### config.mk
export PLATFORM = ihp-sg13g2
export DESIGN_NAME = mux2_select_sequencer_flat
export DESIGN_NICKNAME = d
export VERILOG_FILES = /design/src/rtl/mux2_select_sequencer_if.sv /design/src/rtl/mux2_select_sequencer.sv /design/src/flat_wrapper.sv
export SDC_FILE = /design/constraint.sdc
export NUM_CORES = 1
export LEC_CHECK = 0
export ABC_AREA = 0
export BUFFER_PORTS_ARGS = -buffer_cell sg13g2_buf_4
export CORE_MARGIN = 20
export CORE_UTILIZATION = 30
export DETAILED_ROUTE_END_ITERATION = 7
export SYNTH_ARGS = -nofsm -noshare
export SYNTH_HDL_FRONTEND = slang
export SYNTH_SLANG_ARGS = --single-unit
export TNS_END_PERCENT = 20
### constraint.sdc
create_clock -name i_clk -period 1.2 [get_ports i_clk]
set_input_delay 0.06 -clock i_clk [delete_from_list [all_inputs] [get_ports i_clk]]
set_output_delay 0.06 -clock i_clk [all_outputs]
set_load 0.1 [all_outputs]
### src/rtl/mux2_select_sequencer_if.sv
// rtl/mux2_select_sequencer_if.sv - control/status bundle between a sequencer user and mux2_select_sequencer
// Signals:
//   en, mode, dwell0, dwell1 : run request and dwell program, driven by the user (master)
//   s0, switch_pulse         : registered Mux2 select and one-cycle select-change flag
//   busy, done, cnt          : run status and cycles remaining in the current dwell
interface mux2_select_sequencer_if #(
  parameter int CNT_W = 8
);
  logic             en;
  logic             mode;
  logic [CNT_W-1:0] dwell0;
  logic [CNT_W-1:0] dwell1;
  logic             s0;
  logic             switch_pulse;
  logic             busy;
  logic             done;
  logic [CNT_W-1:0] cnt;

  modport master (
    output en, mode, dwell0, dwell1,
    input  s0, switch_pulse, busy, done, cnt
  );

  modport slave (
    input  en, mode, dwell0, dwell1,
    output s0, switch_pulse, busy, done, cnt
  );
endinterface

### src/rtl/mux2_select_sequencer.sv
// rtl/mux2_select_sequencer.sv - dwell-programmable S0 select generator for the upstream Mux2 stage
// Ports:
//   i_clk   : rising-edge clock
//   i_rst_n : asynchronous active-low reset
//   bus     : slave side of mux2_select_sequencer_if (en/mode/dwell in, s0/switch/busy/done/cnt out)
module mux2_select_sequencer #(
  parameter int CNT_W = 8
) (
  input  logic                     i_clk,
  input  logic                     i_rst_n,
  mux2_select_sequencer_if.slave   bus
);

  typedef enum logic [1:0] {
    ST_IDLE  = 2'd0,
    ST_HOLD0 = 2'd1,
    ST_HOLD1 = 2'd2,
    ST_DONE  = 2'd3
  } state_t;

  state_t           r_state;
  logic [CNT_W-1:0] r_cnt;
  logic             r_s0;
  logic             r_switch;
  logic             r_busy;
  logic             r_done;

  state_t           w_state_nxt;
  logic [CNT_W-1:0] w_cnt_nxt;
  logic             w_s0_nxt;
  logic             w_switch_nxt;
  logic             w_busy_nxt;
  logic             w_done_nxt;

  // A programmed dwell of 0 behaves like 1, so the load value is max(d,1)-1.
  logic [CNT_W-1:0] w_load0;
  logic [CNT_W-1:0] w_load1;
  assign w_load0 = (bus.dwell0 == '0) ? '0 : bus.dwell0 - CNT_W'(1);
  assign w_load1 = (bus.dwell1 == '0) ? '0 : bus.dwell1 - CNT_W'(1);

  always_ff @(posedge i_clk or negedge i_rst_n) begin
    if (!i_rst_n) begin
      r_state  <= ST_IDLE;
      r_cnt    <= '0;
      r_s0     <= 1'b0;
      r_switch <= 1'b0;
      r_busy   <= 1'b0;
      r_done   <= 1'b0;
    end else begin
      r_state  <= w_state_nxt;
      r_cnt    <= w_cnt_nxt;
      r_s0     <= w_s0_nxt;
      r_switch <= w_switch_nxt;
      r_busy   <= w_busy_nxt;
      r_done   <= w_done_nxt;
    end
  end

  // Next state and next registered outputs. Everything defaults to the IDLE
  // view; dropping en in any state lands here, which gives abort its
  // priority over dwell expiry and suppresses any switch pulse.
  always_comb begin
    w_state_nxt  = ST_IDLE;
    w_cnt_nxt    = '0;
    w_s0_nxt     = 1'b0;
    w_switch_nxt = 1'b0;
    w_busy_nxt   = 1'b0;
    w_done_nxt   = 1'b0;

    unique case (r_state)
      ST_IDLE: begin
        if (bus.en) begin
          w_state_nxt = ST_HOLD0;
          w_cnt_nxt   = w_load0;
          w_busy_nxt  = 1'b1;
        end
      end

      ST_HOLD0: begin
        if (bus.en) begin
          w_busy_nxt = 1'b1;
          if (r_cnt != '0) begin
            w_state_nxt = ST_HOLD0;
            w_cnt_nxt   = r_cnt - CNT_W'(1);
          end else begin
            w_state_nxt  = ST_HOLD1;
            w_cnt_nxt    = w_load1;
            w_s0_nxt     = 1'b1;
            w_switch_nxt = 1'b1;
          end
        end
      end

      ST_HOLD1: begin
        if (bus.en) begin
          if (r_cnt != '0) begin
            w_state_nxt = ST_HOLD1;
            w_cnt_nxt   = r_cnt - CNT_W'(1);
            w_s0_nxt    = 1'b1;
            w_busy_nxt  = 1'b1;
          end else if (!bus.mode) begin
            w_state_nxt  = ST_HOLD0;
            w_cnt_nxt    = w_load0;
            w_switch_nxt = 1'b1;
            w_busy_nxt   = 1'b1;
          end else begin
            // Single pass finished: select returns to I0 without a switch flag.
            w_state_nxt = ST_DONE;
            w_done_nxt  = 1'b1;
          end
        end
      end

      ST_DONE: begin
        // Holding en high parks here, so a new pass needs en to drop first.
        if (bus.en) begin
          w_state_nxt = ST_DONE;
          w_done_nxt  = 1'b1;
        end
      end

      default: begin
        w_state_nxt = ST_IDLE;
      end
    endcase
  end

  assign bus.s0           = r_s0;
  assign bus.switch_pulse = r_switch;
  assign bus.busy         = r_busy;
  assign bus.done         = r_done;
  assign bus.cnt          = r_cnt;

endmodule
### src/flat_wrapper.sv
// flat-port wrapper written by rule: the top's interface ports become plain ports
module mux2_select_sequencer_flat 
#(
  parameter int CNT_W = 8
)
  (i_clk, i_rst_n, bus_en, bus_mode, bus_dwell0, bus_dwell1, bus_s0, bus_switch_pulse, bus_busy, bus_done, bus_cnt);
  mux2_select_sequencer_if #(.CNT_W(CNT_W)) bus_i ();
  input  logic i_clk;
  input  logic i_rst_n;
  input wire logic [$bits(bus_i.en)-1:0] bus_en;
  input wire logic [$bits(bus_i.mode)-1:0] bus_mode;
  input wire logic [$bits(bus_i.dwell0)-1:0] bus_dwell0;
  input wire logic [$bits(bus_i.dwell1)-1:0] bus_dwell1;
  output wire logic [$bits(bus_i.s0)-1:0] bus_s0;
  output wire logic [$bits(bus_i.switch_pulse)-1:0] bus_switch_pulse;
  output wire logic [$bits(bus_i.busy)-1:0] bus_busy;
  output wire logic [$bits(bus_i.done)-1:0] bus_done;
  output wire logic [$bits(bus_i.cnt)-1:0] bus_cnt;
  assign bus_i.en = bus_en;
  assign bus_i.mode = bus_mode;
  assign bus_i.dwell0 = bus_dwell0;
  assign bus_i.dwell1 = bus_dwell1;
  assign bus_s0 = bus_i.s0;
  assign bus_switch_pulse = bus_i.switch_pulse;
  assign bus_busy = bus_i.busy;
  assign bus_done = bus_i.done;
  assign bus_cnt = bus_i.cnt;
  mux2_select_sequencer #(.CNT_W(CNT_W)) u_core (.i_clk(i_clk), .i_rst_n(i_rst_n), .bus(bus_i));
endmodule
==> results of run 1 <==
==> worst reg2reg max path, stage by stage, from the launching register on <==
cell and delay, ns:
dfrbpq_2 0.23, or4_1 0.27, nor3_1 0.15, mux2_1 0.21, a22oi_1 0.09, o21ai_1 0.06
==> per-layer routing <==
metal | GRT usage, % | up-vias
Metal1 | - | 477
Metal5 | 0 | -
Metal3 | 5.36 | 8
Metal2 | 10.2 | 391
Metal4 | 0 | 0
==> Yosys cell counts <==
| master | instances |
|---|---|
| xnor2_1 | 7 |
| nand4_1 | 1 |
| o21ai_1 | 16 |
| a21oi_1 | 5 |
| or4_1 | 3 |
| dfrbpq_1 | 14 |
| a22oi_1 | 6 |
| nand2_1 | 3 |
| and2_1 | 3 |
| xor2_1 | 4 |
| nor3_2 | 1 |
| inv_1 | 5 |
| nand3_1 | 2 |
| a21o_1 | 1 |
| and3_1 | 1 |
| nand3b_1 | 4 |
| nand2b_1 | 8 |
| and4_1 | 1 |
| buf_8 | 2 |
| nor2b_1 | 5 |
| buf_2 | 1 |
| or4_2 | 1 |
| mux2_1 | 1 |
| nor4_2 | 3 |
| nor2_1 | 6 |
| nor3_1 | 5 |
==> final cells by class <==
cell class / instances / share of cell area, %
sequential: 14 / 31.5
clock buffer: 4 / 2.28
multi-input combinational: 87 / 42.7
inverter: 5 / 1.22
timing repair buffer: 37 / 22.3
==> metrics by stage <==
step	area, um2	total power [uW]	setup WS (ns)
2_1_floorplan	1730	1830	0.0158
3_3_place_gp	2170	2100	0.0864
3_5_place_dp	2170	2110	0.0944
4_1_cts	2220	2300	0.0840
5_1_grt	2220	2410	0.00437
6_report	2220	2290	0.0793
==> report_power, final <==
group / switching (uW) / internal [uW]
Clock: 86.5 / 101
Sequential: 125 / 849
Combinational: 723 / 408
Total: 935 / 1360
==> worst min path at each step <==
stage | to | slack, ns | cells past startpoint
final | u_core.bus.s0 | 0.05 | 2
after global routing | u_core.bus.busy | 0.04 | 2
after CTS | u_core.bus.busy | 0.04 | 2
after detailed placement | u_core.bus.busy | 0.23 | 2
after global placement | u_core.bus.s0 | 0.23 | 2
after floorplan | u_core.bus.cnt[0] | 0.14 | 1
==> state kept, by name (all words and copies together) (netlist names) <==
signal                   count
u_core.bus.cnt               8
u_core.r_state               2
u_core.bus.busy              1
u_core.bus.done              1
u_core.bus.s0                1
u_core.bus.switch_pulse      1
==> cell families after synthesis <==
| group | synth area share, % |
|---|---|
| AOI/OAI and AO/OA | 15.6 |
| and+or+nand+nor | 29.3 |
| muxes | 1.05 |
| buffers and inverters | 4.85 |
| DFF | 39.9 |
| xor gates and xnor gates | 9.28 |
==> qor.txt, run 1 <==
=====================================================================================
Placer congestion estimate                                                      0.513
Cell chain of the critical path                                          or4_1 -> nor3_1 -> mux2_1 -> a22oi_1 -> o21ai_1
Fraction of the cycle the final worst path needs                                93.4%
TritonCTS buffer count                                                              3
Clock root buffer                                                               buf_4
Post-detailed-placement half-perimeter wirelength                             3050 um
Count of routing violations after the opening detailed-route iteration             23
Area share of the largest cell type after synthesis                             39.9%
Commonest non-fill, non-tap cells in the layout                          buf_4 (34), o21ai_1 (16), nand2b_1 (8), dfrbpq_2 (8), xnor2_1 (7)
Setup TNS Final                                                                  0 ns
Dominant cells by area after synthesis                                   dfrbpq_1 (40%), o21ai_1 (8.4%), xnor2_1 (5.9%)
Fraction of final layout cells with drive strength greater than 1               32.7%
Count of maximum capacitance violations                                             0
Highest metal used                                                             Metal4
Signed area change from the synthesized netlist to the final layout             29.3%
Post-cts resize count                                                               0
Count of input and output buffers                                                  31
Combined global-route utilization of all metal layers                           3.74%
Crit-path max FO                                                                    7
Post-Syn Area                                                             0.00172 mm2
Filler Cell Count                                                                 347
Gate Count Post-Synth                                                             109
Normalized max-slew margin                                                      90.8%
Worst reg2reg endpoint                                                   u_core.bus.cnt[6]
Post-detailed-routing wire length                                             3550 um
Total congestion overflow after global routing                                      0
Number of remaining DRC errors                                                      0
Crit Reg-Reg Startpoint                                                  u_core.bus.cnt[0]
Critical Setup Path Class                                                flip-flop to flip-flop
Final cell count without fillers                                                  147
Wire length of the first global-routing pass                                  5660 um
Total Metal3 wirelength after detailed routing                                1520 um
Final #Nets                                                                       168
Status                                                                   finished clean
Peak VDD IR                                                                   11.1 mV
Buffers inserted during post-CTS setup optimization                                 0
Delay contributed by the slowest stage of the critical path                   0.27 ns
WHS                                                                         0.0463 ns
Number of global-route vias before repair                                         898
Antenna violations before repair                                                    0
Antenna Violating Nets Remaining                                                    0
Top achievable clock speed                                                    892 MHz
Later-pin clock latency in the skew report                                    0.17 ns
Metal4 wire len                                                                 32 um
Initial standard-cell utilization of the core                                   31.8%
Worst-case register-to-register setup slack                                   0.08 ns
Utilization after layout                                                        41.1%
Cell with the biggest individual delay on the critical path                     or4_1
Total number of H-tree levels                                                       1
Share of synthesized area occupied by flip-flops and latches                    39.9%
Critical path data required time                                              1.25 ns
Multi-input combinational cell area                                           951 um2
Flip-flop and latch area                                                      700 um2
Overall die height                                                             116 um
Max-fanout violation count                                                          0
Full die area                                                              0.0134 mm2
Hold crit path type                                                      input port to flip-flop
Detailed-route wire length per cell                                           24.1 um
Clock slew seen by the registers of the worst setup and hold paths            0.05 ns
Largest net degree at the start of global routing                                   9
Cell type with the largest total area after synthesis                        dfrbpq_1
Total core area                                                           0.00541 mm2
Endpoints failing setup                                                             0
Most common cell after layout, fill and taps aside                              buf_4
Endpoint arrival time on the critical path                                    1.18 ns
Post-layout minimum cycle time                                                1.12 ns
Crit path buf inv count                                                             0
Number of vias per cell after detailed routing                                   5.96
Power Density                                                             1030 mW/mm2
Hold path start                                                                bus_en
Type of element capturing the critical path                                 flip-flop
Clock tree from TritonCTS                                                       built
Cell row count                                                                     19
CTS max path bufs                                                                   2
Instance count on the critical path                                                 5
Setup repair after global routing missed its margin                             false
Leakage dissipation                                                          0.211 uW
Register-to-Register Path Depth                                                     5
# placed instances                                                                142
Capture point of the critical path                                       u_core.bus.cnt[6]
Wire length on Metal2                                                         1990 um
Total vias in the final route                                                     876
Slew at the pin closest to its max-slew limit                                0.231 ns
Setup crit start kind                                                       flip-flop
Synthesized area per cell                                                    15.8 um2
Cts hold-fix bufs                                                                   0
Number of diodes added for antenna fixing                                           0
Warnings from Yosys                                                                 1
N_taps                                                                              0
Number of sinks on the clock net                                                   14
Synth unique cells                                                                 26
Final clock skew                                                           0.00183 ns
Horizontal extent of the die                                                   116 um
Synth Register Bits                                                                14
Number of max-slew violations in the final report                                   0
Largest delay contributor family on the critical path                    simple AND/OR/NAND/NOR gates
Count of pins on the block boundary                                                32
Startpoint of the worst setup timing path                                u_core.bus.cnt[0]
Syn Nets                                                                          129
Final Hold Vio Count                                                                0
Router iterations before antenna repair                                             4
=====================================================================================
(Power assumes the default switching activity.)
==> run 2, diff against run 1 <==
==> constraint.sdc (replaced) <==
create_clock -name i_clk -period 1.2 [get_ports i_clk]
set_input_delay 0.24 -clock i_clk [delete_from_list [all_inputs] [get_ports i_clk]]
set_output_delay 0.24 -clock i_clk [all_outputs]
set_load 0.1 [all_outputs]
==> qor.txt, run 2 (synthesized netlist as in run 1, its figures left out) <==
=====================================================================================
N_taps                                                                              0
Number of diodes added for antenna fixing                                           0
Delay contributed by the slowest stage of the critical path                   0.27 ns
Total core area                                                           0.00541 mm2
Endpoint arrival time on the critical path                                    1.18 ns
Full die area                                                              0.0134 mm2
Multi-input combinational cell area                                           954 um2
Cell row count                                                                     19
Horizontal extent of the die                                                   116 um
Peak VDD IR                                                                   7.24 mV
Most common cell after layout, fill and taps aside                              buf_4
Share of total power in sequential cells                                        42.2%
Hold crit path type                                                      input port to flip-flop
Clock slew seen by the registers of the worst setup and hold paths            0.05 ns
Post-detailed-routing wire length                                             3590 um
Count of pins on the block boundary                                                32
Detailed-route wire length per cell                                           24.2 um
Fraction of the cycle the final worst path needs                                93.9%
Total Metal3 wirelength after detailed routing                                1490 um
Switching share of power                                                        41.0%
Setup TNS Final                                                                  0 ns
Clock root buffer                                                               buf_4
Total congestion overflow after global routing                                      0
Top achievable clock speed                                                    888 MHz
Number of global-route vias before repair                                         929
Power Density                                                             1030 mW/mm2
Endpoints failing setup                                                             0
Count of maximum capacitance violations                                             0
Antenna violations before repair                                                    0
Count of routing violations after the opening detailed-route iteration             39
Cell with the biggest individual delay on the critical path                     or4_1
Slew at the pin closest to its max-slew limit                                0.212 ns
Post-layout minimum cycle time                                                1.13 ns
Number of remaining DRC errors                                                      0
Fraction of final layout cells with drive strength greater than 1               33.1%
Overall die height                                                             116 um
Final #Nets                                                                       169
Setup repair after global routing missed its margin                             false
Post-detailed-placement half-perimeter wirelength                             3120 um
Clock tree from TritonCTS                                                       built
Cell chain of the critical path                                          or4_1 -> nor3_1 -> mux2_1 -> a22oi_1 -> o21ai_1
Cts hold-fix bufs                                                                   0
Final total power                                                             2300 uW
Final cell count without fillers                                                  148
Total vias in the final route                                                     877
Antenna Violating Nets Remaining                                                    0
Number of vias per cell after detailed routing                                   5.93
Total number of H-tree levels                                                       1
Post-Place Cell Area                                                      0.00217 mm2
Largest delay contributor family on the critical path                    simple AND/OR/NAND/NOR gates
Number of sinks on the clock net                                                   14
Setup crit start kind                                                       flip-flop
Max reg flops                                                                       8
Type of element capturing the critical path                                 flip-flop
Filler Cell Count                                                                 356
Status                                                                   finished clean
Leakage dissipation                                                          0.209 uW
CTS max path bufs                                                                   2
Wire length on Metal2                                                         2060 um
Crit-path max FO                                                                    7
Crit path buf inv count                                                             0
TritonCTS buffer count                                                              3
Max-fanout violation count                                                          0
Metal4 wire len                                                                 44 um
Combinational cell fraction of total power                                      49.4%
Clock Power Share                                                                8.4%
Combined global-route utilization of all metal layers                           3.69%
Initial standard-cell utilization of the core                                   31.8%
Count of input and output buffers                                                  31
Normalized max-slew margin                                                      91.6%
Final Hold Vio Count                                                                0
Wire length of the first global-routing pass                                  5610 um
Later-pin clock latency in the skew report                                    0.18 ns
Placer congestion estimate                                                      0.508
Critical path data required time                                              1.26 ns
Critical Setup Path Class                                                flip-flop to flip-flop
Final clock skew                                                           0.00584 ns
P_int                                                                         1360 uW
Finished Cell Area                                                        0.00224 mm2
Largest net degree at the start of global routing                                   9
Signed area change from the synthesized netlist to the final layout             30.0%
# placed instances                                                                143
Switching Power                                                                944 uW
Router iterations before antenna repair                                             4
Commonest non-fill, non-tap cells in the layout                          buf_4 (34), o21ai_1 (16), nand2b_1 (8), dfrbpq_2 (8)
Flip-flop and latch area                                                      700 um2
Number of max-slew violations in the final report                                   0
=====================================================================================
[run 2: cell types whose count changed in the layout (fill, tap and decap cells not counted)]
cell	before	now
nand2_2	0	1
nand2_1	3	2
buf_1	6	7
[run 2: final timing paths]
| check | to | cells after the start | startpoint | slack (ns) |
|---|---|---|---|---|
| worst max register to register | u_core.bus.cnt[6] | 5 | u_core.bus.cnt[0] | 0.07 |
| worst max-delay path | u_core.bus.cnt[6] | 5 | u_core.bus.cnt[0] | 0.07 |
| max in group asynchronous | u_core.bus.cnt[1] | 2 | i_rst_n | 0.65 |
| min in group asynchronous | u_core.bus.busy | 1 | i_rst_n | 0.27 |
| worst min register to register | u_core.bus.done | 2 | u_core.r_state[1] | 0.35 |
| worst min-delay path | u_core.bus.s0 | 2 | bus_en | 0.22 |
[run 2: through the flow]
step	util, %	worst slack (ns)	hold slack, ns
after detailed placement	40.1	0.0302	0.341
after floorplan	-	0.0158	0.302
final	41.3	0.0738	0.219
after global routing	41.3	0.00507	0.217
after global placement	40.1	0.0457	0.330
after CTS	41.1	0.0551	0.216
[run 2: worst reg2reg max path: stages, from the launching register on]
cell,delay [ns]
dfrbpq_2,0.23
or4_1,0.27
nor3_1,0.16
mux2_1,0.21
a22oi_1,0.10
o21ai_1,0.05
[run 2: metal layers]
layer | share of wire [%] | global-route usage (%) | vias to the layer above
Metal3 | 41 | 5.31 | 11
Metal4 | 1.2 | 0 | 0
Metal5 | 0 | 0 | -
Metal2 | 57 | 10.1 | 385
Metal1 | - | - | 481
[run 2: power by group through the flow]
| stage | Sequential [uW] | Clock [uW] | Combinational, uW |
|---|---|---|---|
| finish | 973 | 193 | 1140 |
| global route | 988 | 215 | 1210 |
| CTS | 972 | 195 | 1130 |
| detailed placement | 981 | 0 | 1130 |
| global placement | 975 | 0 | 1120 |
| floorplan | 1380 | 0 | 454 |
[run 2: layout make-up]
class	instances	area share (%)
clock buffer	4	2.27
inverter	5	1.22
multi-input combinational	87	42.7
timing repair buffer	38	22.5
sequential	14	31.3
[run 2: repair_timing]
item | CTS | global route
setup endpoints to repair | 0 | 7
resized for setup | 0 | 2
setup buffers | 0 | 1
==> run 3, diff against run 2 <==
- CTS_BUF_LIST: default -> sg13g2_buf_8
==> qor.txt, run 3 (synthesized netlist as in run 1, its figures left out) <==
=====================================================================================
Setup crit start kind                                                       flip-flop
Fraction of the cycle the final worst path needs                                93.5%
Switching Power                                                                957 uW
Post-Place Cell Area                                                      0.00217 mm2
Signed area change from the synthesized netlist to the final layout             31.4%
Startpoint of the worst setup timing path                                u_core.bus.cnt[0]
Horizontal extent of the die                                                   116 um
Router iterations before antenna repair                                             4
Metal4 wire len                                                                 35 um
Clock Power Share                                                               12.1%
Setup TNS Final                                                                  0 ns
Crit Reg-Reg Startpoint                                                  u_core.bus.cnt[0]
Cts hold-fix bufs                                                                   0
Overall die height                                                             116 um
Number of global-route vias before repair                                         930
TritonCTS buffer count                                                              3
Post-layout minimum cycle time                                                1.12 ns
Worst reg2reg endpoint                                                   u_core.bus.cnt[6]
Initial standard-cell utilization of the core                                   31.8%
Count of maximum capacitance violations                                             0
Placer congestion estimate                                                      0.508
Total number of H-tree levels                                                       1
Final #Nets                                                                       169
Endpoint arrival time on the critical path                                    1.13 ns
Full die area                                                              0.0134 mm2
Total core area                                                           0.00541 mm2
Capture point of the critical path                                       u_core.bus.cnt[6]
Power Density                                                             1060 mW/mm2
Count of input and output buffers                                                  31
Antenna violations before repair                                                    0
Count of pins on the block boundary                                                32
Top achievable clock speed                                                    891 MHz
Normalized max-slew margin                                                      91.6%
Type of element capturing the critical path                                 flip-flop
Clock slew seen by the registers of the worst setup and hold paths            0.03 ns
Critical Setup Path Class                                                flip-flop to flip-flop
Crit-path max FO                                                                    7
Wire length of the first global-routing pass                                  5630 um
Filler Cell Count                                                                 353
Final total power                                                             2410 uW
Combinational cell fraction of total power                                      47.3%
Peak VDD IR                                                                   7.24 mV
Final Hold Vio Count                                                                0
Post-detailed-placement half-perimeter wirelength                             3120 um
Max reg flops                                                                       8
Most common cell after layout, fill and taps aside                              buf_4
N_taps                                                                              0
Worst-case register-to-register setup slack                                   0.08 ns
Final clock skew                                                           0.00281 ns
Combined global-route utilization of all metal layers                           3.71%
Slew at the pin closest to its max-slew limit                                0.212 ns
Clock tree from TritonCTS                                                       built
Critical path data required time                                              1.21 ns
Clock root buffer                                                               buf_8
Antenna Violating Nets Remaining                                                    0
Total vias in the final route                                                     876
Total congestion overflow after global routing                                      0
Post-detailed-routing wire length                                             3590 um
Commonest non-fill, non-tap cells in the layout                          buf_4 (31), o21ai_1 (16), nand2b_1 (8), dfrbpq_2 (8), xnor2_1 (7)
Cell row count                                                                     19
Number of diodes added for antenna fixing                                           0
Largest net degree at the start of global routing                                   9
Max-fanout violation count                                                          0
Number of sinks on the clock net                                                   14
Count of routing violations after the opening detailed-route iteration             47
Fraction of final layout cells with drive strength greater than 1               33.1%
Number of max-slew violations in the final report                                   0
Number of remaining DRC errors                                                      0
Endpoints failing setup                                                             0
Switching share of power                                                        39.8%
Share of total power in sequential cells                                        40.6%
Detailed-route wire length per cell                                           24.2 um
Number of vias per cell after detailed routing                                   5.92
Leakage dissipation                                                          0.208 uW
Hold crit path type                                                      input port to flip-flop
Register-to-Register Path Depth                                                     5
P_int                                                                         1450 uW
Status                                                                   finished clean
Total Metal3 wirelength after detailed routing                                1480 um
Setup repair after global routing missed its margin                             false
Finished Cell Area                                                        0.00226 mm2
Wire length on Metal2                                                         2070 um
CTS max path bufs                                                                   2
Later-pin clock latency in the skew report                                    0.13 ns
=====================================================================================
-- run 3: power by group through the flow --
stage	clock network (uW)	logic [uW]	registers [uW]
after floorplan	0	454	1380
after global placement	0	1120	975
after detailed placement	0	1130	981
after CTS	293	1130	975
after global routing	314	1210	992
final	290	1140	976
-- run 3: layout make-up --
cell class	count	area, um2	share of cell area (%)
multi-input combinational	87	954	42.2
sequential	14	700	31.0
timing repair buffer	38	503	22.2
clock buffer	3	70.8	3.13
inverter	5	27.2	1.20
clock inverter	1	5.44	0.241
-- run 3: how the worst min path moves through the flow --
stage                           start              end  cells after the start
floorplan           u_core.r_state[1]  u_core.bus.done                      2
global placement    u_core.r_state[1]  u_core.bus.done                      2
detailed placement  u_core.r_state[1]  u_core.bus.done                      2
CTS                            bus_en    u_core.bus.s0                      2
global route                   bus_en  u_core.bus.busy                      2
finish                         bus_en    u_core.bus.s0                      2
-- run 3: routing by layer --
metal   up-vias  share of wire [%]  global-route usage [%]
Metal1      482                  -                       -
Metal2      385                 58                    10.1
Metal3        9                 41                    5.39
Metal4        0               0.98                       0
Metal5        -                  0                       0
-- run 3: critical path: stages (launching register included) --
cell,delay (ns)
dfrbpq_2,0.22
or4_1,0.27
nor3_1,0.16
mux2_1,0.21
a22oi_1,0.10
o21ai_1,0.05
-- run 3: timing repair --
action / 4_1_cts / 5_1_grt
setup buffers: 0 / 1
gates resized for setup: 0 / 2
setup endpoints to repair: 0 / 7
-- run 3: per-stage QoR --
stage	hold WS, ns	cells	setup slack (ns)	utilization (%)
floorplan	0.302	109	0.0158	-
global placement	0.330	143	0.0457	40.1
detailed placement	0.341	143	0.0302	40.1
CTS	0.268	147	0.0606	41.5
global route	0.273	148	0.0118	41.8
finish	0.272	148	0.0780	41.8
